The PDK used here is IHP SG13G2 with a modified .lib file: the timing, capacitance and power values were changed, while the .lef, .gds and wire RC files are unchanged. All results below are for the modified .lib, and differ from what the original PDK gives.

[src/rtl/uart_tx_ctrl.sv]
// UART transmit frame controller: sequences an external serializer and muxes
// start, data, parity and stop bits onto TX_OUT (one bit per CLK cycle).
module uart_tx_ctrl #(
  parameter int DATA_WIDTH = 8
) (
  input  logic                  CLK,
  input  logic                  RST,
  input  logic [DATA_WIDTH-1:0] P_DATA,
  input  logic                  DATA_VALID,
  input  logic                  PAR_EN,
  input  logic                  PAR_TYP,
  input  logic                  ser_data,
  input  logic                  ser_done,
  output logic                  ser_load,
  output logic                  ser_en,
  output logic                  TX_OUT,
  output logic                  Busy,
  output logic                  frame_err,
  output logic [2:0]            fsm_state
);

  typedef enum logic [2:0] {
    IDLE   = 3'd0,
    START  = 3'd1,
    DATA   = 3'd2,
    PARITY = 3'd3,
    STOP   = 3'd4
  } state_t;

  localparam int CW = $clog2(DATA_WIDTH + 2);

  state_t          state;
  logic [CW-1:0]   tmo_cnt;
  logic            data_par;
  logic            par_en_q;
  logic            par_typ_q;
  logic            accept;

  // Handshake: a frame is taken whenever DATA_VALID is high in IDLE or STOP;
  // there is no back-pressure signal, ser_load is the one-cycle accept strobe.
  assign accept    = DATA_VALID && !RST && (state == IDLE || state == STOP);
  assign ser_load  = accept;
  assign ser_en    = (state == START) || (state == DATA && !ser_done);
  assign Busy      = (state != IDLE);
  assign fsm_state = state;

  always_comb begin
    TX_OUT = 1'b1;
    case (state)
      START:   TX_OUT = 1'b0;
      DATA:    TX_OUT = ser_data;
      PARITY:  TX_OUT = data_par ^ par_typ_q;
      default: TX_OUT = 1'b1;
    endcase
  end

  always_ff @(posedge CLK) begin
    if (RST) begin
      state     <= IDLE;
      tmo_cnt   <= '0;
      data_par  <= 1'b0;
      par_en_q  <= 1'b0;
      par_typ_q <= 1'b0;
      frame_err <= 1'b0;
    end else if (accept) begin
      par_en_q  <= PAR_EN;
      par_typ_q <= PAR_TYP;
      data_par  <= ^P_DATA;
      frame_err <= 1'b0;
      state     <= START;
    end else begin
      case (state)
        IDLE:  state <= IDLE;
        START: begin
          tmo_cnt <= '0;
          state   <= DATA;
        end
        DATA: begin
          tmo_cnt <= tmo_cnt + 1'b1;
          if (ser_done) begin
            state <= par_en_q ? PARITY : STOP;
          end else if (tmo_cnt == CW'(DATA_WIDTH)) begin
            // Serializer never signalled its last bit: close the frame anyway.
            frame_err <= 1'b1;
            state     <= STOP;
          end
        end
        PARITY:  state <= STOP;
        STOP:    state <= IDLE;
        default: state <= IDLE;
      endcase
    end
  end

endmodule

[config.mk]
export PLATFORM = ihp-sg13g2
export DESIGN_NAME = uart_tx_ctrl
export DESIGN_NICKNAME = d
export VERILOG_FILES = /design/src/rtl/uart_tx_ctrl.sv
export SDC_FILE = /design/constraint.sdc
export NUM_CORES = 1
export LEC_CHECK = 0
export ABC_AREA = 1
export BUFFER_PORTS_ARGS = -buffer_cell sg13g2_buf_1
export CORE_AREA = 17 17 80 83
export CTS_CLUSTER_SIZE = 8
export DETAILED_ROUTE_END_ITERATION = 8
export DIE_AREA = 0 0 97 100
export GPL_ROUTABILITY_DRIVEN = 0
export LIB_FILES = /design/modified/sg13g2_stdcell_typ_1p20V_25C.lib
export SETUP_SLACK_MARGIN = 0.05
export SLEW_MARGIN = 0
export SYNTH_ARGS = -nofsm -noshare
export SYNTH_HDL_FRONTEND = slang
export SYNTH_SLANG_ARGS = --single-unit
[constraint.sdc]
create_clock -name CLK -period 2.86 [get_ports CLK]
set_clock_uncertainty 0.15 [all_clocks]
set_input_delay 0.572 -clock CLK [delete_from_list [all_inputs] [get_ports CLK]]
set_output_delay 0.572 -clock CLK [all_outputs]
set_load 0.02 [all_outputs]
[ihp-sg13g2_excerpts/config.mk]
# From ihp-sg13g2/config.mk (excerpt)
# A value set with ?= is a default, which the design's own settings replace.
export DONT_USE_CELLS += \
sg13g2_lgcp_1 \
sg13g2_sighold \
sg13g2_slgcp_1 \
sg13g2_dfrbp_2
export MIN_ROUTING_LAYER    ?= Metal2
export MAX_ROUTING_LAYER    ?= Metal5
[ihp-sg13g2_excerpts/tech.lef]
# From ihp-sg13g2/lef/sg13g2_tech.lef (excerpt)
LAYER Metal1
  TYPE ROUTING ;
  DIRECTION HORIZONTAL ;
  PITCH 0.42 ;
  WIDTH 0.16 ;
END Metal1
LAYER Metal2
  TYPE ROUTING ;
  DIRECTION VERTICAL ;
  PITCH 0.48 ;
  WIDTH 0.20 ;
END Metal2
LAYER Metal3
  TYPE ROUTING ;
  DIRECTION HORIZONTAL ;
  PITCH 0.42 ;
  WIDTH 0.20 ;
END Metal3
LAYER Metal4
  TYPE ROUTING ;
  DIRECTION VERTICAL ;
  PITCH 0.48 ;
  WIDTH 0.20 ;
END Metal4
LAYER Metal5
  TYPE ROUTING ;
  DIRECTION HORIZONTAL ;
  PITCH 0.42 ;
  WIDTH 0.20 ;
END Metal5
# From ihp-sg13g2/lef/sg13g2_stdcell.lef (excerpt)
SITE CoreSite
  CLASS CORE ;
  SIZE 0.48 BY 3.78 ;
END CoreSite
[ihp-sg13g2_excerpts/setRC.tcl]
# From ihp-sg13g2/setRC.tcl (excerpt)
# kohm/um and pF/um, for estimates until the routed wires are extracted.
set_layer_rc -layer Metal2 -resistance 2.53519E-03 -capacitance 1.69121E-04
set_layer_rc -layer Metal3 -resistance 1.54329E-03 -capacitance 1.82832E-04
set_layer_rc -layer Metal4 -resistance 6.31424E-04 -capacitance 1.66454E-04
set_layer_rc -layer Metal5 -resistance 6.84051E-04 -capacitance 8.57431E-05
set_wire_rc -signal -resistance 2.07259E-03 -capacitance 1.73072E-04
set_wire_rc -clock -resistance 2.48603E-03 -capacitance 1.44812E-04
[ihp-sg13g2_excerpts/modified/cells.lib]
/* Modified .lib (not the original IHP SG13G2 values) */
/* Excerpt of the modified library that the flow read. Cells: for some kinds of gate, the type with
   the most instances after synthesis (run 1). It also covers part of the worst setup path after
   layout (run 1). Some of that path's arcs have their delay table, with only the index points near
   the path's slews and loads. The other tables are samples, cut to their first index points.
   Everything else is left out. */
/* /design/modified/sg13g2_stdcell_typ_1p20V_25C.lib (modified) */
library (sg13g2_stdcell_typ_1p20V_25C) {
  delay_model : table_lookup;
  capacitive_load_unit (1,pf);
  leakage_power_unit : "1pW";
  time_unit : "1ns";
  voltage_unit : "1V";
  nom_voltage : 1.2;
  power_lut_template (POWER_7x7ds1) {
    variable_1 : input_transition_time;
    variable_2 : total_output_net_capacitance;
  }
  lu_table_template (TIMING_DELAY_7x7ds1) {
    variable_1 : input_net_transition;
    variable_2 : total_output_net_capacitance;
  }
  power_lut_template (passive_POWER_7x1ds1) {
    variable_1 : input_transition_time;
  }
  cell (sg13g2_a21oi_1) {
    area : 9.072;
    cell_leakage_power : 131.649;
    pin (Y) {
      direction : "output";
      function : "!((A1*A2)+B1)";
      max_capacitance : 0.3;
      timing () {
        related_pin : "A1";
        timing_sense : negative_unate;
        timing_type : combinational;
        cell_rise (TIMING_DELAY_7x7ds1) {
          index_1 ("0.0186, 0.0966");
          index_2 ("0.001, 0.0234, 0.039");
          values ( \
            "0.0708344, 0.269842, 0.405791", \
            "0.109698, 0.318855, 0.455445" \
          );
        }
      }
    }
    pin (A1) {
      direction : "input";
      capacitance : 0.002381;
    }
    pin (A2) {
      direction : "input";
      capacitance : 0.0024091;
    }
    pin (B1) {
      direction : "input";
      capacitance : 0.00227385;
    }
  }
  cell (sg13g2_and3_1) {
    area : 12.7008;
    cell_leakage_power : 261.058;
    pin (X) {
      direction : "output";
      function : "(A*B*C)";
      max_capacitance : 0.3;
      timing () {
        related_pin : "C";
        timing_sense : positive_unate;
        timing_type : combinational;
        cell_rise (TIMING_DELAY_7x7ds1) {
          index_1 ("0.0186, 0.0966");
          index_2 ("0.001, 0.0234");
          values ( \
            "0.0988474, 0.171191", \
            "0.12672, 0.199691" \
          );
        }
      }
    }
    pin (A) {
      direction : "input";
      capacitance : 0.00190179;
    }
    pin (B) {
      direction : "input";
      capacitance : 0.00188581;
    }
    pin (C) {
      direction : "input";
      capacitance : 0.00189186;
    }
  }
  cell (sg13g2_buf_1) {
    area : 7.2576;
    pin (X) {
      direction : "output";
      function : "A";
      max_capacitance : 0.3;
      timing () {
        related_pin : "A";
        timing_sense : positive_unate;
        timing_type : combinational;
        cell_rise (TIMING_DELAY_7x7ds1) {
          index_1 ("0.0186, 0.0966");
          index_2 ("0.0234, 0.039");
          values ( \
            "0.144144, 0.198614", \
            "0.186535, 0.241094" \
          );
        }
        cell_fall (TIMING_DELAY_7x7ds1) {
          index_1 ("0.0186, 0.0966");
          index_2 ("0.001, 0.0234");
          values ( \
            "0.0658729, 0.134864", \
            "0.106852, 0.17767" \
          );
        }
      }
    }
    pin (A) {
      direction : "input";
      capacitance : 0.00210495;
    }
  }
  cell (sg13g2_buf_8) {
    area : 23.5872;
    cell_leakage_power : 1087.52;
    pin (X) {
      direction : "output";
      function : "A";
      max_capacitance : 2.4;
    }
    pin (A) {
      direction : "input";
      capacitance : 0.00796618;
    }
  }
  cell (sg13g2_dfrbpq_1) {
    area : 48.9888;
    cell_leakage_power : 479.885;
    pin (Q) {
      direction : "output";
      function : "IQ";
      max_capacitance : 0.3;
      timing () {
        related_pin : "CLK";
        timing_sense : non_unate;
        timing_type : rising_edge;
        cell_rise (TIMING_DELAY_7x7ds1) {
          index_1 ("0.0186, 0.0966");
          index_2 ("0.001, 0.0234");
          values ( \
            "0.223526, 0.316825", \
            "0.277253, 0.371374" \
          );
        }
      }
    }
    pin (CLK) {
      direction : "input";
      capacitance : 0.00210496;
      internal_power () {
        rise_power (passive_POWER_7x1ds1) {
          index_1 ("0.0186, 0.0966, 0.174");
          values ( \
            "0.0100526, 0.00970106, 0.00972508" \
          );
        }
      }
    }
    pin (D) {
      direction : "input";
      capacitance : 0.00107891;
    }
    pin (RESET_B) {
      direction : "input";
      capacitance : 0.00386586;
    }
    ff (IQ,IQN) {
      clear : "RESET_B'";
      clocked_on : "CLK";
      next_state : "D";
    }
  }
  cell (sg13g2_inv_1) {
    area : 5.4432;
    cell_leakage_power : 81.2741;
    pin (Y) {
      direction : "output";
      function : "!(A)";
      max_capacitance : 0.3;
      timing () {
        related_pin : "A";
        timing_sense : negative_unate;
        timing_type : combinational;
        cell_rise (TIMING_DELAY_7x7ds1) {
          index_1 ("0.0186, 0.0966");
          index_2 ("0.001, 0.0234");
          values ( \
            "0.0176856, 0.0730113", \
            "0.0342567, 0.109546" \
          );
        }
      }
      internal_power () {
        related_pin : "A";
        rise_power (POWER_7x7ds1) {
          index_1 ("0.0186, 0.0966, 0.174");
          index_2 ("0.001, 0.0234, 0.039");
          values ( \
            "0.00176131, 0.00226493, 0.00225801", \
            "0.00176079, 0.00198459, 0.00207351", \
            "0.00197362, 0.00191997, 0.00197369" \
          );
        }
      }
    }
    pin (A) {
      direction : "input";
      capacitance : 0.00200722;
    }
  }
  cell (sg13g2_nand2_1) {
    area : 7.2576;
    cell_leakage_power : 121.056;
    pin (Y) {
      direction : "output";
      function : "!(A*B)";
      max_capacitance : 0.3;
      timing () {
        related_pin : "A";
        timing_sense : negative_unate;
        timing_type : combinational;
        cell_rise (TIMING_DELAY_7x7ds1) {
          index_1 ("0.0186, 0.0966");
          index_2 ("0.001, 0.0234");
          values ( \
            "0.0272616, 0.104232", \
            "0.0524467, 0.155416" \
          );
        }
      }
    }
    pin (A) {
      direction : "input";
      capacitance : 0.00204901;
    }
    pin (B) {
      direction : "input";
      capacitance : 0.00211447;
    }
  }
  cell (sg13g2_nor2_1) {
    area : 7.2576;
    cell_leakage_power : 79.6066;
    pin (Y) {
      direction : "output";
      function : "!(A+B)";
      max_capacitance : 0.3;
      timing () {
        related_pin : "A";
        timing_sense : negative_unate;
        timing_type : combinational;
        cell_rise (TIMING_DELAY_7x7ds1) {
          index_1 ("0.0186, 0.0966, 0.174");
          index_2 ("0.001, 0.0234, 0.039");
          values ( \
            "0.0381726, 0.157354, 0.239053", \
            "0.0597056, 0.185676, 0.26765", \
            "0.0714059, 0.210388, 0.293408" \
          );
        }
      }
      internal_power () {
        related_pin : "B";
        rise_power (POWER_7x7ds1) {
          index_1 ("0.0186, 0.0966");
          index_2 ("0.001, 0.0234");
          values ( \
            "0.00319907, 0.00379743", \
            "0.00307961, 0.00343467" \
          );
        }
      }
    }
    pin (A) {
      direction : "input";
      capacitance : 0.00237173;
    }
    pin (B) {
      direction : "input";
      capacitance : 0.00227687;
    }
  }
  cell (sg13g2_o21ai_1) {
    area : 9.072;
    cell_leakage_power : 189.96;
    pin (Y) {
      direction : "output";
      function : "!((A1+A2)*B1)";
      max_capacitance : 0.3;
      timing () {
        related_pin : "A1";
        timing_sense : negative_unate;
        timing_type : combinational;
        cell_rise (TIMING_DELAY_7x7ds1) {
          index_1 ("0.0186, 0.0966, 0.174");
          index_2 ("0.001, 0.0234");
          values ( \
            "0.090236, 0.301896", \
            "0.12872, 0.345643", \
            "0.153743, 0.383083" \
          );
        }
      }
    }
    pin (A1) {
      direction : "input";
      capacitance : 0.00229265;
    }
    pin (A2) {
      direction : "input";
      capacitance : 0.00227161;
    }
    pin (B1) {
      direction : "input";
      capacitance : 0.00218255;
    }
  }
  cell (sg13g2_tiehi) {
    area : 7.2576;
    cell_leakage_power : 108.003;
    pin (L_HI) {
      direction : "output";
      function : "1";
    }
  }
}
Results with the modified .lib:
# The excerpt's cells in the synthesized netlist (run 1)
[synth_cells_by_type]
columns = ["cell", "count", "area_um2"]
rows = [
  ["nor2_1", 32, 232.2],
  ["inv_1", 28, 152.4],
  ["dfrbpq_1", 11, 538.9],
  ["nand2_1", 6, 43.5],
  ["a21oi_1", 5, 45.4],
  ["and3_1", 2, 25.4],
  ["buf_8", 1, 23.6],
  ["o21ai_1", 1, 9.1],
  ["tiehi", 1, 7.3],
  ["other types (11)", 28, 288.3],
  ["all cells", 115, 1366.1],
]

# Worst setup path after layout (run 1), arc by arc
# Loads are pin plus wire capacitance. Wire resistance can move a delay away from a plain table lookup.
[layout_launch]
kind = "input to output"
port_arrival_ns = 0.5720
[layout_path_arcs]
columns = ["cell", "arc", "edge_in_out", "wire_delay_in_ns", "input_transition_ns", "fanout", "load_cap_pF", "cell_delay_ns"]
rows = [
  ["buf_1", "A to X", "fall to fall", 0.0000, 0.0000, 6, 0.0204, 0.1156],
  ["inv_1", "A to Y", "fall to rise", 0.0002, 0.0887, 2, 0.0050, 0.0457],
  ["and3_1", "C to X", "rise to rise", 0.0000, 0.0352, 5, 0.0199, 0.1658],
  ["buf_1", "A to X", "rise to rise", 0.0003, 0.0926, 1, 0.0237, 0.1851],
]
[layout_path_end]
t_arrival_ns = 1.0851
required_ns = 2.1380
path_slack_ns = 1.0529

Results with the modified .lib:
==> flow_summary.json, run 1 <==
{
  "totalWireLength_um": 2360,
  "cts_tree": "built",
  "cpMaxStageDelayCell": "buf_1",
  "cpMostUsedCell": "buf_1",
  "yosysTopAreaCell": "dfrbpq_1",
  "crit_arrival_ns": 1.09,
  "wl_per_cell_um": 15.7,
  "fin_area_um2": 1610,
  "cts-root-buf": "buf_2",
  "synth_area_leaders": "dfrbpq_1, nor2_1, inv_1",
  "finalSetupViolations": 0,
  "synth.distinct_cells": 20,
  "seq_area_frac_synth_pct": 39.4,
  "initial_core_util_pct": 36.2,
  "crit_chain": "buf_1 > inv_1 > and3_1 > buf_1",
  "cts_sinks": 11,
  "ys_warn_count": 1,
  "dpl_worst_slack_ns": 1.05,
  "ir_worst_vdd_mv": 1.11,
  "antenna_found_initial": 0,
  "path_clk_slew_ns": 0.08,
  "fp.dieW_um": 97,
  "n_tap_cell": 0,
  "netlist_instances": 115,
  "die_area_um2": 9700,
  "fmax_mhz": 553,
  "die_h_um": 100,
  "overflow": 0,
  "drive_gt1_share_pct": 10.0,
  "worstPathMaxFanout": 6,
  "clk_latency_ns": 0.21,
  "hpwl_um": 2040,
  "cpPeakStageDelay_ns": 0.19,
  "dr_wl_metal3_um": 1060,
  "ant_nets": 0,
  "track_usage_pct": 3.89,
  "firstDrtPassIters": 4,
  "core-area_um2": 3770,
  "final_common_cell": "nor2_1",
  "final_cell_count_no_fill": 150,
  "wl_metal4_um": 16,
  "grt_max_degree": 8,
  "ioPinCount": 23,
  "final_cell_mix": "nor2_1, inv_1, buf_1, dfrbpq_1, tiehi",
  "grt_pass1_wl_um": 4070,
  "ctsHoldBuffers": 0,
  "min_period_ns": 1.81,
  "fin_nets": 166,
  "wl_metal2_um": 1280,
  "post-route-period-util_pct": 63.2,
  "p_per_area_nw_per_um2": 186,
  "required_ns": 2.14,
  "cts_max_level": 1,
  "area_growth_pct": 17.8,
  "drc": 0,
  "max-clock-path-buffers": 2,
  "finalHoldViolations": 0,
  "cp.buffers_inverters": 3,
  "vias": 715,
  "p_leak_uw": 0.241,
  "placed_cells": 146,
  "cts_setup_buffers": 0,
  "grt_pass1_vias": 748,
  "place_area_um2": 1570,
  "yosysTopAreaCellShare_pct": 39.4,
  "crit_path_start_kind": "primary input",
  "vias_per_cell": 4.77,
  "drtIter0Drc": 37,
  "holdCritStartpoint": "frame_err$_SDFFE_PP0P_",
  "maxCapViolCount": 0,
  "holdWs_ns": 0.266,
  "num_antenna_cells": 0,
  "drv_fanout": 0,
  "r2r_start": "fsm_state[0]$_SDFFE_PP0P_",
  "crit_family": "buffers and inverters",
  "rsz0062_at_grt": "false",
  "synth_seq_cells": 11,
  "slew_viol_final": 0,
  "tns_ns": 0,
  "syn-cell-area_um2": 1370,
  "timing.final.ws_setup_ns": 1.05,
  "status": "completed",
  "rows": 16,
  "slew_headroom_pct": 92.7,
  "postSynthAreaPerCell_um2": 11.9,
  "min_path_type": "reg2reg",
  "critPathCaptureType": "primary output",
  "ctsResizeCount": 0,
  "cts_inserted_buffers": 3,
  "worst_pin_slew_ns": 0.183,
  "critPathKind": "in2out",
  "io_buffer_count": 22,
  "startpoint": "RST"
}
==> final timing paths <==
path,slack [ns],to,cells after the start
setup / recovery,1.05,ser_load,4
hold / removal,0.27,frame_err$_SDFFE_PP0P_,2
setup reg to reg,1.61,tmo_cnt[3]$_SDFFE_PP0P_,6
hold reg to reg,0.27,frame_err$_SDFFE_PP0P_,2
==> sequential cells by signal (all words and copies together) (netlist names) <==
register and cells:
data_par 1, par_typ_q 1, tmo_cnt 4, frame_err 1, par_en_q 1, fsm_state 3
==> cell families after synthesis <==
logic type             after synthesis  share of synthesized area [%]
AND/OR/NAND/NOR                     60                           36.8
buffers and inverters               31                           13.9
AO/OA/AOI/OAI                       12                           9.29
flip-flops                          11                           39.4
other                                1                          0.531
==> routing by layer <==
| metal | vias to the layer above | global-route usage, % | share of wire (%) |
|---|---|---|---|
| Metal1 | 414 | - | - |
| Metal2 | 295 | 10.2 | 54 |
| Metal3 | 6 | 6.00 | 45 |
| Metal4 | 0 | 0 | 0.68 |
| Metal5 | - | 0 | 0 |
==> worst min-delay path, delay by kind of cell, from the launching register on <==
kind / cells / cell delay (ns)
compound gates: 1 / 0.07
flops: 1 / 0.28
buf+inv: 1 / 0.03
==> metrics by stage <==
stage                     utilization, %  power, µW
after global routing                42.6        314
after global placement              41.7        236
after CTS                           42.6        301
after floorplan                        -        226
after detailed placement            41.7        237
final                               42.6        300
==> Yosys cell counts <==
cell      count
nor2_1       32
inv_1        28
dfrbpq_1     11
nand2_1       6
a21oi_1       5
a22oi_1       4
nand2_2       4
nor2b_1       4
nor2_2        3
nor3_1        3
a21oi_2       2
and3_1        2
inv_2         2
nand3_1       2
nor4_1        2
buf_8         1
nand2b_1      1
nor2b_2       1
o21ai_1       1
tiehi         1
==> power by group <==
part / switching (µW) / internal, µW
registers: 2.18 / 192
logic: 18.9 / 19.5
clock network: 29.8 / 36.6
==> cell type report <==
type / instances / area, µm²
clock buffers: 4 / 34.5
multi-input cells: 72 / 630
repair buffers: 22 / 160
tie cells: 11 / 79.8
inverters: 30 / 167
fillers: 254 / 2160
flip-flops and latches: 11 / 539
(Power assumes the default switching activity.)
==> run 2: changes to the inputs <==
clock period = 1.86 ns   (was 2.86 ns; I/O delays follow)
Results with the modified .lib:
==> flow_summary.json, run 2 (same netlist as run 1, synthesis figures left out) <==
{
  "totalWireLength_um": 2350,
  "min_path_type": "in2reg",
  "firstDrtPassIters": 4,
  "critPathKind": "reg2out",
  "slew_headroom_pct": 92.9,
  "final_common_cell": "nor2_1",
  "status": "completed",
  "seqPwrFrac_pct": 65.6,
  "cts_max_level": 1,
  "antenna_found_initial": 0,
  "crit_arrival_ns": 1.07,
  "final_cell_mix": "nor2_1, inv_1, buf_1, dfrbpq_1, tiehi",
  "critPathCaptureType": "primary output",
  "worst_pin_slew_ns": 0.179,
  "crit_path_start_kind": "flop",
  "switching_share_pct": 16.2,
  "drive_gt1_share_pct": 10.0,
  "required_ns": 1.34,
  "internal-power_uw": 382,
  "ir_worst_vdd_mv": 1.79,
  "fin_nets": 166,
  "grt_max_degree": 8,
  "crit_chain": "inv_2 > nor2_2 > inv_1 > nor2_2 > nand2_1 > nand2b_1 > buf_1",
  "combPwrFrac_pct": 12.9,
  "metal3_usage_pct": 5.81,
  "drtIter0Drc": 17,
  "ctsResizeCount": 0,
  "num_antenna_cells": 0,
  "drv_fanout": 0,
  "ctsHoldBuffers": 0,
  "largest_reg_flops": 4,
  "cts_sinks": 11,
  "maxCapViolCount": 0,
  "p_leak_uw": 0.237,
  "vias": 710,
  "initial_core_util_pct": 36.2,
  "finalSetupViolations": 0,
  "die_area_um2": 9700,
  "cts-root-buf": "buf_2",
  "post-route-period-util_pct": 85.7,
  "wl_per_cell_um": 15.7,
  "ioPinCount": 23,
  "rsz0062_at_grt": "false",
  "worstPathMaxFanout": 5,
  "finalHoldViolations": 0,
  "area_growth_pct": 17.8,
  "crit_family": "flip-flops",
  "p_per_area_nw_per_um2": 284,
  "drc": 0,
  "tns_ns": 0,
  "grt_pass1_wl_um": 4020,
  "metal2_usage_pct": 9.96,
  "cts_tree": "built",
  "overflow": 0,
  "rows": 16,
  "core-area_um2": 3770,
  "pwr-share-clk_pct": 21.5,
  "io_buffer_count": 22,
  "grt_busiest_layer": "Metal2",
  "timing.final.ws_setup_ns": 0.267,
  "path_clk_slew_ns": 0.07,
  "slew_viol_final": 0,
  "fp.dieW_um": 97,
  "dpl_worst_slack_ns": 0.461,
  "fin_util_pct": 42.6,
  "cpPeakStageDelay_ns": 0.33,
  "min_period_ns": 1.59,
  "use_metal4_pct": 0,
  "cp.buffers_inverters": 3,
  "cpMaxStageDelayCell": "dfrbpq_1",
  "cts_setup_buffers": 0,
  "fmax_mhz": 628,
  "track_usage_pct": 3.79,
  "holdWs_ns": 0.230,
  "n_tap_cell": 0,
  "vias_per_cell": 4.73,
  "max-clock-path-buffers": 2,
  "cpMostUsedCell": "nor2_2",
  "grt_pass1_vias": 761,
  "p_sw_uw": 73.9,
  "clk_latency_ns": 0.20,
  "hpwl_um": 2080,
  "cts_inserted_buffers": 3,
  "ant_nets": 0,
  "finalPower_uw": 456,
  "die_h_um": 100,
  "largest_register": "tmo_cnt"
}
[run 2: worst register-to-register path: stages, from the launching register on]
cell	delay, ns
dfrbpq_1	0.37
nor2_2	0.08
inv_2	0.02
nand3_1	0.16
a21oi_2	0.15
nor2b_1	0.11
nor2_1	0.03
[run 2: cell type report]
type                    instances  area [µm²]
fillers                       270        2160
inverters                      30         167
flip-flops and latches         11         539
tie cells                      11        79.8
clock buffers                   4        34.5
repair buffers                 22         160
multi-input cells              72         630
[run 2: path summary, 6_finish.rpt]
kind / from / end / slack [ns] / depth (start not counted)
hold / removal: RST / fsm_state[0]$_SDFFE_PP0P_ / 0.23 / 2
setup / recovery: fsm_state[1]$_SDFFE_PP0P_ / ser_en / 0.27 / 7
hold reg to reg: frame_err$_SDFFE_PP0P_ / frame_err$_SDFFE_PP0P_ / 0.28 / 2
setup reg to reg: fsm_state[0]$_SDFFE_PP0P_ / tmo_cnt[3]$_SDFFE_PP0P_ / 0.63 / 6
[run 2: stage by stage]
stage,cell area [µm²],std cells
6_report,1610,150
5_1_grt,1610,150
4_1_cts,1610,150
3_5_place_dp,1570,146
3_3_place_gp,1570,146
2_1_floorplan,1440,125
[run 2: power groups by stage]
stage / Sequential (µW) / Clock [µW] / Combinational (µW)
floorplan: 305 / 0 / 42.0
global placement: 305 / 0 / 57.2
detailed placement: 305 / 0 / 59.2
CTS: 299 / 103 / 59.4
global route: 299 / 112 / 68.4
finish: 299 / 97.9 / 59.0
[run 2: routing by layer]
| metal | vias up | wire length (µm) |
|---|---|---|
| Metal5 | - | 0 |
| Metal4 | 0 | 15 |
| Metal2 | 294 | 1280 |
| Metal1 | 412 | - |
| Metal3 | 4 | 1050 |
